**src/rtl/add_sequencer.sv**
```systemverilog
// add_sequencer: two requesters share one 5-bit ripple-carry slice.
// A granted operand pair is added one 5-bit word per cycle, starting at the
// least significant word, with the carry held in a register between words.
// The full-width sum and the final carry-out are then returned on a
// valid/ready response port.
module add_sequencer #(
  parameter int WORDS = 4
) (
  input  logic               clk,
  input  logic               rst,
  input  logic               req0_valid,
  output logic               req0_ready,
  input  logic [5*WORDS-1:0] req0_x,
  input  logic [5*WORDS-1:0] req0_y,
  input  logic               req1_valid,
  output logic               req1_ready,
  input  logic [5*WORDS-1:0] req1_x,
  input  logic [5*WORDS-1:0] req1_y,
  output logic               rsp_valid,
  input  logic               rsp_ready,
  output logic [5*WORDS-1:0] rsp_sum,
  output logic               rsp_cout,
  output logic               rsp_id,
  output logic               busy
);

  localparam int W = 5 * WORDS;
  localparam logic [3:0] K_LAST = 4'(WORDS - 1);

  typedef enum logic [1:0] {
    IDLE = 2'd0,
    RUN  = 2'd1,
    DONE = 2'd2
  } state_t;

  state_t         state;
  state_t         next_state;

  // Operand registers shift down one word per RUN cycle, so the slice always
  // reads their low 5 bits; the sum register fills from the top.
  logic [W-1:0]   x_reg;
  logic [W-1:0]   y_reg;
  logic [W-1:0]   sum_reg;
  logic [W-1:0]   sum_next;
  logic           carry;
  logic           cout_reg;
  logic           id_reg;
  logic           last;      // requester granted most recently
  logic [3:0]     k;         // index of the word being added

  logic           idle;
  logic           grant0;
  logic           grant1;
  logic           take0;
  logic           take1;
  logic           take;

  logic [4:0]     slice_sum;
  logic           slice_cout;

  // Round-robin arbitration: a lone requester wins; on a tie the requester
  // not granted last wins. Ready is withheld while reset is asserted.
  assign grant0 = req0_valid && (!req1_valid || last);
  assign grant1 = req1_valid && (!req0_valid || !last);
  assign idle   = (state == IDLE) && !rst;

  assign req0_ready = idle && grant0;
  assign req1_ready = idle && grant1;

  assign take0 = req0_valid && req0_ready;
  assign take1 = req1_valid && req1_ready;
  assign take  = take0 || take1;

  assign rsp_valid = (state == DONE);
  assign busy      = (state != IDLE);
  assign rsp_sum   = sum_reg;
  assign rsp_cout  = cout_reg;
  assign rsp_id    = id_reg;

  // The one and only adder: a 5-bit ripple of full-adder cells, carry-in
  // from the carry register.
  always_comb begin : g_ripple_slice
    logic c;
    // NOTE: every variable written in always_comb gets a default first so no
    // path leaves it unassigned, which would infer a latch.
    slice_sum = '0;
    c = carry;
    for (int i = 0; i < 5; i++) begin
      slice_sum[i] = x_reg[i] ^ y_reg[i] ^ c;
      c = (x_reg[i] & y_reg[i]) | (c & (x_reg[i] ^ y_reg[i]));
    end
    slice_cout = c;
  end

  // New slice sum enters at the top; after WORDS shifts word 0 sits at bit 0.
  if (WORDS == 1) begin : g_sum_one
    assign sum_next = slice_sum;
  end else begin : g_sum_many
    assign sum_next = {slice_sum, sum_reg[W-1:5]};
  end

  // State register.
  always_ff @(posedge clk) begin
    // NOTE: sequential state uses non-blocking assignments so every register
    // samples the values from before the edge.
    if (rst) begin
      state <= IDLE;
    end else begin
      state <= next_state;
    end
  end

  // Next-state logic: accept in IDLE, WORDS slice cycles, hold in DONE.
  always_comb begin
    next_state = state;
    unique case (state)
      IDLE:    if (take) next_state = RUN;
      RUN:     if (k == K_LAST) next_state = DONE;
      DONE:    if (rsp_ready) next_state = IDLE;
      default: next_state = IDLE;
    endcase
  end

  // Datapath: capture on handshake, then one word per RUN cycle.
  always_ff @(posedge clk) begin
    // NOTE: the datapath registers are reset too, because the response
    // outputs read straight from them and must be 0 after reset.
    if (rst) begin
      x_reg    <= '0;
      y_reg    <= '0;
      sum_reg  <= '0;
      carry    <= 1'b0;
      cout_reg <= 1'b0;
      id_reg   <= 1'b0;
      last     <= 1'b1;
      k        <= '0;
    end else if (take) begin
      x_reg  <= take1 ? req1_x : req0_x;
      y_reg  <= take1 ? req1_y : req0_y;
      id_reg <= take1;
      last   <= take1;
      k      <= '0;
      carry  <= 1'b0;
    end else if (state == RUN) begin
      x_reg   <= x_reg >> 5;
      y_reg   <= y_reg >> 5;
      sum_reg <= sum_next;
      carry   <= slice_cout;
      k       <= k + 4'd1;
      if (k == K_LAST) begin
        cout_reg <= slice_cout;
      end
    end
  end

endmodule

```
**config.mk**
```make
export PLATFORM = asap7
export DESIGN_NAME = add_sequencer
export DESIGN_NICKNAME = d
export VERILOG_FILES = /design/src/rtl/add_sequencer.sv
export SDC_FILE = /design/constraint.sdc
export NUM_CORES = 1
export LEC_CHECK = 0
export CAP_MARGIN = 20
export CORE_MARGIN = 1
export CORE_UTILIZATION = 60
export CORNER = WC
export CTS_CLUSTER_DIAMETER = 15
export DETAILED_ROUTE_END_ITERATION = 12
export DONT_BUFFER_PORTS = 1
export PLACE_DENSITY = 0.89
export SKIP_CTS_REPAIR_TIMING = 1
export SYNTH_ARGS = -nofsm -noshare
export SYNTH_HDL_FRONTEND = slang
export SYNTH_SLANG_ARGS = --single-unit
```
**constraint.sdc**
```tcl
# times in ps, capacitances in fF
create_clock -name clk -period 700 [get_ports clk]
set_input_delay 70 -clock clk [delete_from_list [all_inputs] [get_ports clk]]
set_output_delay 70 -clock clk [all_outputs]
set_load 0.5 [all_outputs]
```
**asap7_excerpts/config.mk**
```make
# Excerpt of asap7/config.mk
# A value set with ?= is a default, which the design's own settings replace.
export DONT_USE_CELLS          = *x1p*_ASAP7* *xp*_ASAP7*
export DONT_USE_CELLS          += SDF* ICG*
export IO_PLACER_H             ?= M4
export IO_PLACER_V             ?= M5
export MIN_ROUTING_LAYER       ?= M2
export MIN_CLK_ROUTING_LAYER   ?= M4
export MAX_ROUTING_LAYER       ?= M7
```
**asap7_excerpts/tech.lef**
```lef
# Excerpt of asap7/lef/asap7_tech_1x_201209.lef
LAYER M2
  TYPE ROUTING ;
  DIRECTION HORIZONTAL ;
  WIDTH 0.018 ;
  PITCH 0.045 0.036 ;
END M2
LAYER M3
  TYPE ROUTING ;
  DIRECTION VERTICAL ;
  PITCH 0.036 ;
  WIDTH 0.018 ;
END M3
LAYER M4
  TYPE ROUTING ;
  DIRECTION HORIZONTAL ;
  PITCH 0.048 ;
  WIDTH 0.024 ;
END M4
LAYER M5
  TYPE ROUTING ;
  DIRECTION VERTICAL ;
  PITCH 0.048 ;
  WIDTH 0.024 ;
END M5
LAYER M6
  TYPE ROUTING ;
  DIRECTION HORIZONTAL ;
  PITCH 0.064 ;
  WIDTH 0.032 ;
END M6
LAYER M7
  TYPE ROUTING ;
  DIRECTION VERTICAL ;
  PITCH 0.064 ;
  WIDTH 0.032 ;
  TYPE ROUTING ;
  DIRECTION VERTICAL ;
END M7
# Excerpt of asap7/lef/asap7sc7p5t_28_R_1x_220121a.lef
SITE asap7sc7p5t
  CLASS CORE ;
  SIZE 0.054 BY 0.270 ;
END asap7sc7p5t
```
**asap7_excerpts/setRC.tcl**
```tcl
# Excerpt of asap7/setRC.tcl
# Resistance in kohm and capacitance in fF, per um of wire. Final timing uses extracted values instead.
set_layer_rc -layer M2 -resistance 4.62311E-02 -capacitance 1.84542E-01
set_layer_rc -layer M3 -resistance 3.63251E-02 -capacitance 1.53955E-01
set_layer_rc -layer M4 -resistance 2.03083E-02 -capacitance 1.89434E-01
set_layer_rc -layer M5 -resistance 1.93005E-02 -capacitance 1.71593E-01
set_layer_rc -layer M6 -resistance 1.18619E-02 -capacitance 1.76146E-01
set_layer_rc -layer M7 -resistance 1.25311E-02 -capacitance 1.47030E-01
set_wire_rc -signal -resistance 3.23151E-02 -capacitance 1.73323E-01
set_wire_rc -clock -resistance 5.13971E-02 -capacitance 1.44549E-01
```
**asap7_excerpts/cells.lib**
```liberty
/* An excerpt, not the whole library; the values are those that the flow read. Cells: for some kinds
   of gate, the type with the most total area after synthesis (run 1). Some cells of the worst setup
   path after synthesis (run 1) are included. Some of that path's arcs have their delay table, with
   only the index points near the path's slews and loads. Of an arc's conditions, only those that
   set its delay on the path are kept. Units and nominal conditions, the same in each file, are
   given once. Everything else is left out. */
/* asap7/lib/NLDM/asap7sc7p5t_AO_RVT_SS_nldm_211120.lib.gz */
library (asap7sc7p5t_AO_RVT_SS_nldm_211120) {
  delay_model : table_lookup;
  capacitive_load_unit (1,ff);
  leakage_power_unit : "1pW";
  time_unit : "1ps";
  voltage_unit : "1V";
  input_threshold_pct_fall : 50;
  input_threshold_pct_rise : 50;
  nom_temperature : 100;
  nom_voltage : 0.63;
  output_threshold_pct_fall : 50;
  output_threshold_pct_rise : 50;
  slew_lower_threshold_pct_fall : 10;
  slew_lower_threshold_pct_rise : 10;
  slew_upper_threshold_pct_fall : 90;
  slew_upper_threshold_pct_rise : 90;
  operating_conditions (PVT_0P63V_100C) {
    process : 1;
    temperature : 100;
    voltage : 0.63;
  }
  cell (AOI221x1_ASAP7_75t_R) {
    area : 0.20412;
    leakage_power () {
      value : 1776.63;
    }
    pin (Y) {
      direction : output;
      function : "(!A1 * !B1 * !C) + (!A1 * !B2 * !C) + (!A2 * !B1 * !C) + (!A2 * !B2 * !C)";
    }
    pin (A1) {
      direction : input;
      capacitance : 0.820883;
      rise_capacitance : 0.808829;
      fall_capacitance : 0.820883;
    }
    pin (A2) {
      direction : input;
      capacitance : 0.775728;
      rise_capacitance : 0.771825;
      fall_capacitance : 0.775728;
    }
    pin (B1) {
      direction : input;
      capacitance : 0.822134;
      rise_capacitance : 0.813827;
      fall_capacitance : 0.822134;
    }
    pin (B2) {
      direction : input;
      capacitance : 0.782233;
      rise_capacitance : 0.77932;
      fall_capacitance : 0.782233;
    }
    pin (C) {
      direction : input;
      capacitance : 0.816621;
      rise_capacitance : 0.816621;
      fall_capacitance : 0.814927;
    }
  }
}
/* asap7/lib/NLDM/asap7sc7p5t_INVBUF_RVT_SS_nldm_220122.lib.gz */
library (asap7sc7p5t_INVBUF_RVT_SS_nldm_211120) {
  lu_table_template (delay_template_7x7_x1) {
    variable_1 : input_net_transition;
    variable_2 : total_output_net_capacitance;
  }
  cell (BUFx2_ASAP7_75t_R) {
    area : 0.0729;
    leakage_power () {
      value : 1885.9;
    }
    pin (Y) {
      direction : output;
      function : "A";
      timing () {
        related_pin : "A";
        timing_sense : positive_unate;
        timing_type : combinational;
        cell_rise (delay_template_7x7_x1) {
          index_1 ("10, 20");
          index_2 ("1.44, 2.88");
          values ( \
            "26.3042, 31.6256", \
            "29.897, 35.1704" \
          );
        }
      }
    }
    pin (A) {
      direction : input;
      capacitance : 0.5065;
      rise_capacitance : 0.5065;
      fall_capacitance : 0.506375;
    }
  }
  cell (INVx1_ASAP7_75t_R) {
    area : 0.04374;
    pin (Y) {
      direction : output;
      function : "!A";
      timing () {
        related_pin : "A";
        timing_sense : negative_unate;
        timing_type : combinational;
        cell_fall (delay_template_7x7_x1) {
          index_1 ("10, 20, 40, 80, 160");
          index_2 ("0.72, 1.44, 2.88");
          values ( \
            "10.0385, 13.475, 20.5114", \
            "13.3213, 17.2632, 24.2587", \
            "17.9629, 23.5335, 31.9242", \
            "24.2246, 32.2549, 44.0278", \
            "32.7812, 43.8698, 60.0924" \
          );
        }
      }
    }
    pin (A) {
      direction : input;
      capacitance : 0.578766;
      rise_capacitance : 0.578766;
      fall_capacitance : 0.578112;
    }
  }
}
/* asap7/lib/NLDM/asap7sc7p5t_OA_RVT_SS_nldm_211120.lib.gz */
library (asap7sc7p5t_OA_RVT_SS_nldm_211120) {
  lu_table_template (delay_template_7x7_x1) {
    variable_1 : input_net_transition;
    variable_2 : total_output_net_capacitance;
  }
  cell (OA211x2_ASAP7_75t_R) {
    area : 0.11664;
    leakage_power () {
      value : 2244.72;
    }
    pin (Y) {
      direction : output;
      function : "(A1 * B * C) + (A2 * B * C)";
      timing () {
        related_pin : "B";
        timing_sense : positive_unate;
        timing_type : combinational;
        when : "(A1 * !A2 * C)";
        cell_rise (delay_template_7x7_x1) {
          index_1 ("10, 20, 40");
          index_2 ("1.44, 2.88, 5.76");
          values ( \
            "40.259, 46.7814, 57.7156", \
            "42.9015, 49.4173, 60.3467", \
            "48.0849, 54.5806, 65.5004" \
          );
        }
      }
    }
    pin (A1) {
      direction : input;
      capacitance : 0.452518;
      rise_capacitance : 0.450054;
      fall_capacitance : 0.452518;
    }
    pin (A2) {
      direction : input;
      capacitance : 0.481403;
      rise_capacitance : 0.481403;
      fall_capacitance : 0.480953;
    }
    pin (B) {
      direction : input;
      capacitance : 0.364942;
      rise_capacitance : 0.364942;
      fall_capacitance : 0.359935;
    }
    pin (C) {
      direction : input;
      capacitance : 0.375156;
      rise_capacitance : 0.375156;
      fall_capacitance : 0.368269;
    }
  }
}
/* asap7/lib/NLDM/asap7sc7p5t_SEQ_RVT_SS_nldm_220123.lib */
library (asap7sc7p5t_SEQ_RVT_SS_nldm_220123) {
  lu_table_template (delay_template_7x7) {
    variable_1 : input_net_transition;
    variable_2 : total_output_net_capacitance;
  }
  cell (DFFHQNx1_ASAP7_75t_R) {
    area : 0.2916;
    leakage_power () {
      value : 3148.24;
    }
    pin (QN) {
      direction : output;
      function : "IQN";
      timing () {
        related_pin : "CLK";
        timing_sense : non_unate;
        timing_type : rising_edge;
        cell_rise (delay_template_7x7) {
          index_1 ("5, 10");
          index_2 ("0.72, 1.44");
          values ( \
            "68.8935, 76.5347", \
            "70.7005, 78.3365" \
          );
        }
      }
    }
    pin (CLK) {
      direction : input;
      capacitance : 0.446638;
      rise_capacitance : 0.446567;
      fall_capacitance : 0.446638;
    }
    pin (D) {
      direction : input;
      capacitance : 0.524726;
      rise_capacitance : 0.524726;
      fall_capacitance : 0.518657;
    }
    ff (IQN,IQNN) {
      clocked_on : "CLK";
      next_state : "!D";
    }
  }
}
/* asap7/lib/NLDM/asap7sc7p5t_SIMPLE_RVT_SS_nldm_211120.lib.gz */
library (asap7sc7p5t_SIMPLE_RVT_SS_nldm_211120) {
  lu_table_template (delay_template_7x7_x1) {
    variable_1 : input_net_transition;
    variable_2 : total_output_net_capacitance;
  }
  cell (FAx1_ASAP7_75t_R) {
    area : 0.20412;
    pin (CON) {
      direction : output;
      function : "(!A * !B) + (!A * !CI) + (!B * !CI)";
      timing () {
        related_pin : "B";
        timing_sense : negative_unate;
        timing_type : combinational;
        when : "(!A * CI)";
        cell_rise (delay_template_7x7_x1) {
          index_1 ("10, 20, 40, 80");
          index_2 ("0.72, 1.44, 2.88");
          values ( \
            "32.6253, 42.1087, 60.6915", \
            "35.271, 44.8425, 63.7825", \
            "41.2688, 50.8346, 69.5097", \
            "52.4796, 63.4268, 82.0602" \
          );
        }
      }
      timing () {
        related_pin : "CI";
        timing_sense : negative_unate;
        timing_type : combinational;
        when : "(!A * B)";
        cell_rise (delay_template_7x7_x1) {
          index_1 ("20, 40");
          index_2 ("0.72, 1.44, 2.88");
          values ( \
            "32.0129, 41.5366, 60.1928", \
            "38.159, 47.5405, 66.3862" \
          );
        }
      }
    }
    pin (SN) {
      direction : output;
      function : "(A * B * !CI) + (A * !B * CI) + (!A * B * CI) + (!A * !B * !CI)";
    }
    pin (A) {
      direction : input;
      capacitance : 1.68142;
      rise_capacitance : 1.68142;
      fall_capacitance : 1.67812;
    }
    pin (B) {
      direction : input;
      capacitance : 1.83977;
      rise_capacitance : 1.83875;
      fall_capacitance : 1.83977;
    }
    pin (CI) {
      direction : input;
      capacitance : 1.3961;
      rise_capacitance : 1.3915;
      fall_capacitance : 1.3961;
    }
  }
  cell (NAND2x1_ASAP7_75t_R) {
    area : 0.08748;
    leakage_power () {
      value : 1019.9;
    }
    pin (Y) {
      direction : output;
      function : "(!A) + (!B)";
      timing () {
        related_pin : "A";
        timing_sense : negative_unate;
        timing_type : combinational;
        cell_rise (delay_template_7x7_x1) {
          index_1 ("40, 80, 160");
          index_2 ("0.72, 1.44, 2.88");
          values ( \
            "27.0473, 32.5429, 42.1174", \
            "36.5192, 44.0199, 56.3233", \
            "49.6106, 59.9014, 76.6312" \
          );
        }
      }
    }
    pin (A) {
      direction : input;
      capacitance : 0.924899;
      rise_capacitance : 0.924899;
      fall_capacitance : 0.89242;
    }
    pin (B) {
      direction : input;
      capacitance : 0.924444;
      rise_capacitance : 0.924352;
      fall_capacitance : 0.924444;
    }
  }
}
```
Word level (Yosys, flattened, before mapping)
Cells that the tools add are included.
Word-level totals
  RAM bits: 0
  flip-flop bits (word level): 70
  memories: 0
  latch bits: 0
  bits in read-only memories: 0
Cells by class
  equal/unequal tests: 6
  $mul: 0
  div/mod/pow operators: 0
  multiplexer cells: 10
  add/sub/neg operators: 1
  shift-type cells: 0
  $lt $le $gt $ge: 0
  reduce and logical (&&, ||, !) cells: 21
  bitwise operators: 26
Operator list (number)
  20-bit 2-to-1 mux: 6
  1-bit bitwise AND: 10
  1-bit XOR: 10
  1-bit logical AND: 7
  2-bit 2-to-1 mux: 3
  2-bit case mux with 3 select lines: 1
  3-bit AND reduction: 2
  1-bit OR: 5
  4-bit by 1-bit adder with 4-bit output (second input constant): 1
  4-bit by 2-bit equality test with 1-bit output (second input constant): 1
  1-bit logical NOT: 4
  2-bit inequality test (second input constant): 2
  2-bit nonzero test: 2
  1-bit logical OR: 3
  2-bit by 1-bit equality test with 1-bit output (second input constant): 1
  2-bit equality test (second input constant): 1
  2-bit logical NOT: 1
  2-bit by 1-bit inequality test with 1-bit output (second input constant): 1
  2-bit AND reduction: 1
  2-bit OR reduction: 1
  1-bit inverter: 1

Depth between registers and ports, before layout
Gate-level depths: netlist (run 1).
  depth after elaboration: 11
  depth in mapped cells: 13
  gate-level depth less buffers: 12

Least setup slack after synthesis (run 1)
Ideal clock, no wire load.
  kind: register -> register
  start: register y_reg[0]
  end: register sum_reg[19] (netlist: rsp_sum[19])
  clock period less this slack: 515.7 ps
  required time: 672.4 ps
  arrival: 488.1 ps
  stages on the path, launching flop included: 14
  library setup time: 27.6 ps
  setup slack: 184.3 ps
  path through: DFFHQNx1 > INVx1 > FAx1 > INVx1 > FAx1 > INVx1 > FAx1 > INVx1 > FAx1 > INVx1 > FAx1 > NAND2x1 > OA211x2 > BUFx2
On the way
  longest elaborated chain between the ends: 10
Ends and longest elaborated chain
  start, declared: RTL line 42  | logic [W-1:0] y_reg;
  start signal, assigned: RTL line 139  | y_reg <= take1 ? req1_y : req0_y;
  start signal, assigned: RTL line 146  | y_reg <= y_reg >> 5;
  1-bit XOR: RTL line 90  | c = (x_reg[i] & y_reg[i]) | (c & (x_reg[i] ^ y_reg[i]));
  1-bit bitwise AND: RTL line 90
  1-bit OR *: RTL line 90
  1-bit bitwise AND *: RTL line 90
  1-bit OR *: RTL line 90
  1-bit bitwise AND *: RTL line 90
  1-bit OR *: RTL line 90
  1-bit bitwise AND *: RTL line 90
  1-bit OR *: RTL line 90
  1-bit XOR *: RTL line 89  | slice_sum[i] = x_reg[i] ^ y_reg[i] ^ c;
  end signal, assigned: RTL line 147  | sum_reg <= sum_next;
  end, declared: RTL line 43  | logic [W-1:0] sum_reg;
Mark *: on every way between the ends. The rest lies on a longest branch, timed or not.
A chain may end at the register's enable or synchronous reset.

Worst setup path after layout (run 1)
  start: register state[0]
  end: register x_reg[6]
On the way
  longest elaborated chain between the ends: 6
Ends and longest elaborated chain
  start, declared: RTL line 36  | state_t state;
  start signal, assigned: RTL line 109  | state <= next_state;
  2-bit logical NOT *: RTL line 65  | assign idle = (state == IDLE) && !rst;
  1-bit logical AND *: RTL line 65
  1-bit logical AND *: RTL line 68  | assign req1_ready = idle && grant1;
  named net req1_ready: RTL line 16  | output logic req1_ready,
  1-bit logical AND *: RTL line 71  | assign take1 = req1_valid && req1_ready;
  20-bit 2-to-1 mux / 1-bit logical OR (equally long branches): RTL line 138, 72
  20-bit 2-to-1 mux / 2-bit nonzero test (equally long branches)
  end signal, assigned: RTL line 138  | x_reg <= take1 ? req1_x : req0_x;
  end signal, assigned: RTL line 145  | x_reg <= x_reg >> 5;
  end, declared: RTL line 41  | logic [W-1:0] x_reg;
Mark *: on every way through the listed nets, which the timed path passes. The rest lies on a longest branch.

The excerpt's cells in the synthesized netlist (run 1)
Instances and area
  DFFHQNx1: number 70, area 20.412 um2
  AOI221x1: number 28, area 5.715 um2
  OA211x2: number 34, area 3.966 um2
  BUFx2: number 50, area 3.645 um2
  NAND2x1: number 41, area 3.587 um2
  INVx1: number 43, area 1.881 um2
  FAx1: number 5, area 1.021 um2
  types not in the excerpt (24): number 193, area 20.470 um2
  all cells: number 464, area 60.697 um2

Cell delays on the worst setup path before layout (run 1)
Ideal clock, no wire load.
Launch
  kind: register -> register
  clock arrival at the launching flip-flop: 0.0 ps
Arcs
  DFFHQNx1: timing arc CLK to QN, edge in and out rise to rise, input transition 0.0 ps, fanout 2, load 1.09 fF, arc delay 71.1 ps
  INVx1: timing arc A to Y, edge in and out rise to fall, input transition 33.8 ps, fanout 1, load 1.84 fF, arc delay 23.8 ps
  FAx1: timing arc B to CON, edge in and out fall to rise, input transition 26.1 ps, fanout 1, load 0.58 fF, arc delay 35.2 ps
  INVx1: timing arc A to Y, edge in and out rise to fall, input transition 52.1 ps, fanout 1, load 1.40 fF, arc delay 25.8 ps
  FAx1: timing arc CI to CON, edge in and out fall to rise, input transition 26.8 ps, fanout 1, load 0.58 fF, arc delay 32.2 ps
  INVx1: timing arc A to Y, edge in and out rise to fall, input transition 52.5 ps, fanout 1, load 1.40 fF, arc delay 25.9 ps
  FAx1: timing arc CI to CON, edge in and out fall to rise, input transition 26.9 ps, fanout 1, load 0.58 fF, arc delay 32.3 ps
  INVx1: timing arc A to Y, edge in and out rise to fall, input transition 52.5 ps, fanout 1, load 1.40 fF, arc delay 25.9 ps
  FAx1: timing arc CI to CON, edge in and out fall to rise, input transition 26.9 ps, fanout 1, load 0.58 fF, arc delay 32.3 ps
  INVx1: timing arc A to Y, edge in and out rise to fall, input transition 52.5 ps, fanout 1, load 1.40 fF, arc delay 25.9 ps
  FAx1: timing arc CI to SN, edge in and out fall to fall, input transition 26.9 ps, fanout 1, load 0.89 fF, arc delay 67.5 ps
  NAND2x1: timing arc A to Y, edge in and out fall to rise, input transition 44.5 ps, fanout 1, load 0.36 fF, arc delay 25.3 ps
  OA211x2: timing arc B to Y, edge in and out rise to rise, input transition 24.4 ps, fanout 1, load 0.51 fF, arc delay 39.8 ps
  BUFx2: timing arc A to Y, edge in and out rise to rise, input transition 16.5 ps, fanout 1, load 0.52 fF, arc delay 25.3 ps
At the end point
  arrival: 488.1 ps
  required time: 672.4 ps
  setup slack: 184.3 ps

==> reports/qor.txt, run 1 <==
Status -> finished clean
Final Core Density -> 65.1%
Width of the die -> 12.1 microns
Clk Latency, worst-skew pair -> 100 ps
Clk buf depth -> 2
Critical path capture point type -> register
First-pass GRT wire length -> 1.83 mm
# port buffers -> 0
Peak supply drop -> 1890 uV
Synth-to-layout area growth -> 4.13%
Worst min path class -> primary input to register
FF+latch count, synth -> 70
Setup TNS -> 0 ps
Vias in the first global route -> 3754
M3 Wirelength -> 585 microns
Leakage -> 681 nW
Total CTS buffers -> 9
Filler cells -> 440
Min Clock Period, post-route -> 582 ps
Slew margin rel. -> 22.4%
Clock transition at path regs -> 57 ps
Top FF cell, synth -> DFFHQNx1
Fin. max-slew vios -> 0
Synthesized cell area -> 60.7 sq um
Syn nets -> 554
Worst hold margin -> 7.36 ps
Fraction of layout cells with a size suffix above 1 -> 32.4%
Dpl hpwl -> 854 microns
Starting DRT DRC Count -> 99
Chip height -> 12.1 microns
Ant diodes -> 0
Sequential area share after synthesis -> 33.6%
Avg Cell Area, Syn -> 0.131 sq um
Drt pass-1 iters -> 4
F_max -> 1.72 GHz
Vias per inst -> 7.64
Post-route DRC -> 0
PD cells -> 3730 nW/um^2
Max cap viols -> 0
Place WS -> 176 ps
Root Driver -> BUFx2
Critical path type -> register to register
Worst slew pin tran -> 248 ps
Gr ovfl total -> 0
H-tree Lvls -> 3
M4 routed WL -> 153 microns
Crit Path Max Fanout -> 30
RSZ-0062 raised after global routing -> false
Fraction of registers with async set/reset -> 0%
Wire length per cell -> 2.25 microns
Synth Warn # -> 1
Post-DRT Antenna Nets -> 0
WL final -> 1.26 mm
Final worst-path cycle share -> 83.2%
Setup crit start kind -> register
Largest net degree at the start of global routing -> 50
Total track usage -> 9.69%
Critical path data arrival time -> 661 ps
Via count -> 4280
Sink Count -> 70
Area of the core -> 97.1 sq um
Row count -> 36
Initial Util -> 62.5%
Mapped Cells -> 464
M2 Routed Length -> 429 microns
WP data required -> 779 ps
Cell Area, Placed -> 56.0 sq um
Worst Skew -> 10.5 ps
Final setup margin -> 118 ps
Final #Nets -> 573
Num ports -> 111
GPL Wtd Cong -> 0.573
Endpoints failing hold -> 0
Final instance area -> 63.2 sq um
Die ar. -> 145 sq um
Post-synth cell types -> 31
CTS tree -> built
Setup Viol. Count Final -> 0
==> routing by layer <==
metal,vias to the layer above,global-route usage (%)
M1,1615,-
M3,331,17.4
M2,2268,21.0
M4,64,4.43
M6,0,0
M5,2,5.16
M7,-,0
==> cell usage after synthesis, types with 11 or more instances <==
cell type | n | share of area, %
DFFHQNx1 | 70 | 34
AO21x1 | 56 | 8.1
BUFx2 | 50 | 6.0
INVx1 | 43 | 3.1
NAND2x1 | 41 | 5.9
OA211x2 | 34 | 6.5
AND3x1 | 33 | 4.8
AOI21x1 | 30 | 5.8
AOI221x1 | 28 | 9.4
AND2x2 | 16 | 2.3
BUFx6f | 13 | 3.1
OAI21x1 | 11 | 2.1
==> through the flow <==
step | power (mW) | std cells
finish | 0.236 | 560
global route | 0.242 | 560
CTS | 0.225 | 486
detailed placement | 0.166 | 470
global placement | 0.164 | 470
floorplan | 0.170 | 464
==> cell type report <==
| type | instances | area (sq um) | area share, % |
|---|---|---|---|
| multi-input cells | 275 | 30.8 | 48.8 |
| flip-flops and latches | 70 | 20.4 | 32.3 |
| repair buffers | 83 | 6.21 | 9.83 |
| well taps | 72 | 2.10 | 3.32 |
| inverters | 44 | 1.95 | 3.09 |
| clock buffers | 12 | 1.37 | 2.17 |
| clock inverters | 4 | 0.321 | 0.507 |
==> report_power, final <==
part / switching, mW / leakage [nW] / internal [mW]
clock network: 0.0344 / 28.5 / 0.0293
logic: 0.0302 / 458 / 0.0309
registers: 0.00517 / 195 / 0.105
==> kinds of logic (layout without fill, tap and decap cells) <==
| group | after synthesis | in the layout | share of synthesized area (%) |
|---|---|---|---|
| flip-flops | 70 | 70 | 33.6 |
| AO/OA/AOI/OAI | 163 | 163 | 33.0 |
| adder cells (fa/ha/maj) | 5 | 5 | 1.68 |
| XOR/XNOR | 2 | 2 | 0.528 |
| buffers and inverters | 119 | 143 | 15.6 |
| AND/OR/NAND/NOR | 105 | 105 | 15.6 |
==> critical path: stages (launching register included) <==
cell,delay [ps]
DFFHQNx1,162
NAND3x1,44
AO211x2,49
INVx2,92
BUFx3,87
AOI21x1,22
BUFx2,40
AOI221x1,22
BUFx2,38
==> worst paths after layout <==
path	from	endpoint	slack [ps]	cells after the start
worst max register to register	state[0]	x_reg[6]	118	8
worst min-delay path	req0_x[5]	x_reg[5]	7	3
worst min register to register	rsp_id	rsp_id	94	2
worst max-delay path	state[0]	x_reg[6]	118	8
==> layout by cell type (no fill, tap or decap), drive strengths merged <==
master  instances
OR5             2
OA21            1
OR4             2
OR3             5
OAI21          11
DFFHQN         70
AO211           1
OA211          34
AOI221         28
AND2           16
BUF            95
INV            48
AND5            1
AND4            1
NAND3           1
XOR2            1
AND3           33
AOI21          30
NOR2            2
NAND2          42
AOI211          1
AO221           1
XNOR2           1
FA              5
AO21           56
Power figures use the tool's default switching activity.
==> inputs of run 2 (changes only) <==
--- a/config.mk
+++ b/config.mk
@@ -7,7 +7,7 @@
 export LEC_CHECK = 0
 export CAP_MARGIN = 20
 export CORE_MARGIN = 1
-export CORE_UTILIZATION = 60
+export CORE_UTILIZATION = 57
 export CORNER = WC
 export CTS_CLUSTER_DIAMETER = 15
 export DETAILED_ROUTE_END_ITERATION = 12
==> constraint.sdc (replaced) <==
# times in ps, capacitances in fF
create_clock -name clk -period 500 [get_ports clk]
set_input_delay 50 -clock clk [delete_from_list [all_inputs] [get_ports clk]]
set_output_delay 50 -clock clk [all_outputs]
set_load 0.5 [all_outputs]
==> run 2 against run 1 <==
  * The run now ends with negative hold slack, negative setup slack unresolved
  * Sequential share of layout area fell by 1.7 points
  * Setup slack worse by 160 ps
  * Power increased by 49%
  * Die area rose by 4.4%
  * Critical path depth grew 4
  * Hold slack got worse by 50 ps
  * Cell count increased by 6.8%
  * Critical path type unchanged
  * Non-clock buffer count increased by 36
  * Sequential power is 40% higher
==> reports/qor.txt, run 2 (synthesis results as in run 1) <==
Status -> finished, violations left
Failing checks -> negative hold slack, negative setup slack
Max cap viols -> 0
Row count -> 37
Critical path data arrival time -> 618 ps
Cell Area, Placed -> 56.8 sq um
Worst min path class -> primary input to register
H-tree Lvls -> 3
Final worst-path cycle share -> 108%
Endpoints failing hold -> 26
Commonest non-fill, non-tap cell in the layout -> BUFx2
Layout Cells excl Fill -> 598
WL final -> 1.33 mm
Via count -> 4400
Total CTS buffers -> 9
Root Driver -> BUFx2
Worst hold margin -> -42.7 ps
Largest net degree at the start of global routing -> 42
Final #Nets -> 609
Setup Viol. Count Final -> 2
Vias in the first global route -> 3657
Post-DRT Antenna Nets -> 0
Peak supply drop -> 2770 uV
Min Clock Period, post-route -> 541 ps
Setup TNS -> -41.2 ps
M4 routed WL -> 172 microns
Clock transition at path regs -> 63 ps
Worst slew pin tran -> 236 ps
Vias per inst -> 7.36
Initial Util -> 59.2%
Num ports -> 111
WP data required -> 577 ps
Drt pass-1 iters -> 4
RSZ-0062 raised after global routing -> true
Starting DRT DRC Count -> 120
Setup crit start kind -> register
Wire length per cell -> 2.23 microns
Total track usage -> 9.19%
Fin. max-slew vios -> 0
Chip height -> 12.3 microns
Sink Count -> 70
Die ar. -> 152 sq um
Reg2reg path depth -> 12
M3 Wirelength -> 655 microns
Worst Skew -> 9.56 ps
PD cells -> 5270 nW/um^2
Worst R2R Setup Slack -> -41 ps
Ant diodes -> 0
Gr ovfl total -> 0
FF-to-FF End -> rsp_sum[19]
Commonest non-fill, non-tap cells in the layout -> BUFx2 (119), DFFHQNx1 (69), AO21x1 (56)
Dpl hpwl -> 848 microns
Final Core Density -> 65.1%
Reg2reg start -> x_reg[0]
Worst Hold Launch -> req0_y[10]
Critical path capture point type -> register
Final instance area -> 66.7 sq um
Hold depth -> 2
CTS tree -> built
Critical path type -> register to register
Leakage -> 747 nW
Post-route DRC -> 0
Final setup margin -> -40.7 ps
Fraction of layout cells with a size suffix above 1 -> 37.4%
Dpl cells -> 477
M2 Routed Length -> 428 microns
Width of the die -> 12.3 microns
GPL Wtd Cong -> 0.593
Clk Latency, worst-skew pair -> 100 ps
Crit Path Max Fanout -> 2
First-pass GRT wire length -> 1.77 mm
F_max -> 1.85 GHz
Hold Crit Endpoint -> y_reg[10]
Area of the core -> 102 sq um
Clk buf depth -> 2
Slew margin rel. -> 26.2%
# port buffers -> 0
Synth-to-layout area growth -> 9.92%
## run 2: cell count changes in the layout (fill, tap and decap cells not counted), sizes merged
cell  change
BUF      +36
## run 2: layer usage
metal | share of wire (%) | vias up | track usage [%]
M1 | - | 1687 | -
M2 | 32 | 2293 | 19.9
M3 | 49 | 347 | 16.4
M4 | 13 | 73 | 4.21
M5 | 5.8 | 0 | 5.08
M6 | 0 | 0 | 0
M7 | 0 | - | 0
## run 2: metrics by stage
step                      power (mW)  worst slack (ps)
after global routing           0.361             -66.6
after CTS                      0.333             -38.6
after detailed placement       0.232             -26.5
after global placement         0.230             -3.33
final                          0.352             -40.7
after floorplan                0.237             -15.7
## run 2: cell type report
cell class                      count  area, sq um
Multi-Input combinational cell    275         30.8
Timing Repair Buffer              119         9.21
Tap cell                           74         2.16
Fill cell                         418         35.8
Clock inverter                      4        0.365
Clock buffer                       12         1.74
Sequential cell                    70         20.4
Inverter                           44         2.00
## run 2: worst max-delay path by stage
stage	startpoint	to	slack (ps)	depth (start not counted)
floorplan	y_reg[0]	rsp_sum[19]	-16	13
global placement	y_reg[0]	rsp_sum[19]	-3	12
detailed placement	y_reg[0]	rsp_sum[19]	-27	12
CTS	x_reg[0]	rsp_sum[19]	-39	12
global route	x_reg[0]	rsp_sum[19]	-67	12
finish	x_reg[0]	rsp_sum[19]	-41	12
## run 2: critical path, stage by stage, from the launching register on
cell and delay (ps):
DFFHQNx1 99, INVx2 20, FAx1 36, INVx1 28, FAx1 34, INVx1 27
FAx1 34, INVx1 27, FAx1 35, INVx1 29, FAx1 78, NAND2x1 24
OA211x2 45
## run 2: where the power goes
part / switching, mW / total [mW] / internal, mW
Clock: 0.0514 / 0.107 / 0.0559
Sequential: 0.00668 / 0.154 / 0.147
Combinational: 0.0444 / 0.0903 / 0.0454
Total: 0.102 / 0.352 / 0.249
==> inputs of run 3 (changes only) <==
==> constraint.sdc (replaced) <==
# times in ps, capacitances in fF
create_clock -name clk -period 487 [get_ports clk]
set_input_delay 48.7 -clock clk [delete_from_list [all_inputs] [get_ports clk]]
set_output_delay 48.7 -clock clk [all_outputs]
set_load 0.5 [all_outputs]
==> run 3 against run 2 <==
  * The run still ends with negative hold slack, negative setup slack unresolved
  * Routed wire length down 0.15%
  * Sequential share of layout area down 0.38 points
  * Cell area up 1.2%
  * Sequential power up 3%
  * First-iteration DRC count down 3.3%
  * Die area unchanged
  * Via count up 3.4%
  * Utilization up 0.81 points
==> reports/qor.txt, run 3 (synthesis results as in run 1) <==
Layout Cells excl Fill -> 609
Worst min path class -> primary input to register
WP data required -> 567 ps
H-tree Lvls -> 3
Vias in the first global route -> 3776
Setup TNS -> -57.1 ps
Commonest non-fill, non-tap cell in the layout -> BUFx2
Area of the core -> 102 sq um
Crit Path Max Fanout -> 2
Chip height -> 12.3 microns
Clk buf depth -> 2
Initial Util -> 59.2%
Critical path capture point type -> register
Peak supply drop -> 2840 uV
Gr ovfl total -> 0
Sink Count -> 70
Drt pass-1 iters -> 4
WL final -> 1.33 mm
CP Cell Sequence -> INVx1, FAx1, INVx1, FAx1, INVx1, FAx1, INVx1, FAx1, INVx1, FAx1, NAND2x1, OA211x2
Failing checks -> negative hold slack, negative setup slack
Fin. max-slew vios -> 0
Setup crit start kind -> register
Ant diodes -> 0
Status -> finished, violations left
Worst hold margin -> -43.5 ps
Starting DRT DRC Count -> 116
Reg2reg path depth -> 12
Total track usage -> 9.36%
GPL Wtd Cong -> 0.600
Largest net degree at the start of global routing -> 42
M3 Wirelength -> 647 microns
Synth-to-layout area growth -> 11.3%
PD cells -> 5340 nW/um^2
Post-DRT Antenna Nets -> 0
Die ar. -> 152 sq um
F_max -> 1.86 GHz
Clk Latency, worst-skew pair -> 101 ps
Vias per inst -> 7.47
Num ports -> 111
Clock transition at path regs -> 64 ps
Worst Skew -> 11.6 ps
Via count -> 4548
Commonest non-fill, non-tap cells in the layout -> BUFx2 (129), DFFHQNx1 (69), AO21x1 (56)
Final Total Pwr -> 0.361 mW
Width of the die -> 12.3 microns
Critical path data arrival time -> 616 ps
Worst slew pin tran -> 228 ps
Hold depth -> 2
Min Clock Period, post-route -> 537 ps
CTS tree -> built
Final #Nets -> 620
Critical path type -> register to register
Setup Viol. Count Final -> 4
Post-route DRC -> 0
RSZ-0062 raised after global routing -> true
Dpl hpwl -> 878 microns
Max cap viols -> 0
Endpoints failing hold -> 26
Slew margin rel. -> 28.7%
Cell Area, Placed -> 57.2 sq um
Dpl cells -> 483
First-pass GRT wire length -> 1.81 mm
Final instance area -> 67.5 sq um
Root Driver -> BUFx2
# port buffers -> 0
Fraction of layout cells with a size suffix above 1 -> 38.7%
Slowest stage cell on the critical path -> DFFHQNx1
Total CTS buffers -> 9
M2 Routed Length -> 416 microns
Wire length per cell -> 2.19 microns
Final setup margin -> -49.6 ps
Final worst-path cycle share -> 110%
M4 routed WL -> 189 microns
Row count -> 37
Leakage -> 756 nW
CP max stage delay -> 95 ps
run 3: area by class of cell:
type                       count  area, sq um
multi-input combinational    275         30.8
clock buffer                  11         1.53
clock inverter                 5        0.539
inverter                      44         1.98
tap                           74         2.16
fill                         432         34.9
timing repair buffer         130         10.1
sequential                    70         20.4
run 3: per-layer routing:
metal / part of all wire [%] / track usage (%) / up-vias
M6: 0 / 0 / 0
M1: - / - / 1709
M3: 49 / 17.6 / 406
M7: 0 / 0 / -
M5: 5.9 / 4.29 / 0
M4: 14 / 4.68 / 80
M2: 31 / 19.7 / 2353
run 3: critical path, delay by kind of cell, from the launching register on:
kind	cells	cell delay, ps
adder cells (fa/ha/maj)	5	218
buffers and inverters	5	138
AND/OR/NAND/NOR	1	25
AO/OA/AOI/OAI	1	41
flip-flops	1	95
run 3: path summary, 6_finish.rpt:
path	slack, ps	start	endpoint
max reg2reg	-50	x_reg[0]	rsp_sum[19]
min reg2reg	94	rsp_id	rsp_id
max	-50	x_reg[0]	rsp_sum[19]
min	-44	req0_x[7]	x_reg[7]
run 3: stage by stage:
| step | util [%] | worst slack [ps] |
|---|---|---|
| after CTS | 57.9 | -40.7 |
| final | 65.9 | -49.6 |
| after global routing | 65.9 | -72.2 |
| after floorplan | - | -28.7 |
| after global placement | 55.8 | -14.0 |
| after detailed placement | 55.8 | -33.3 |
run 3: power by group:
| part | total (mW) | internal (mW) | switching [mW] |
|---|---|---|---|
| combinational | 0.0940 | 0.0475 | 0.0459 |
| clock | 0.108 | 0.0529 | 0.0553 |
| sequential | 0.158 | 0.151 | 0.00696 |
| total | 0.361 | 0.252 | 0.108 |
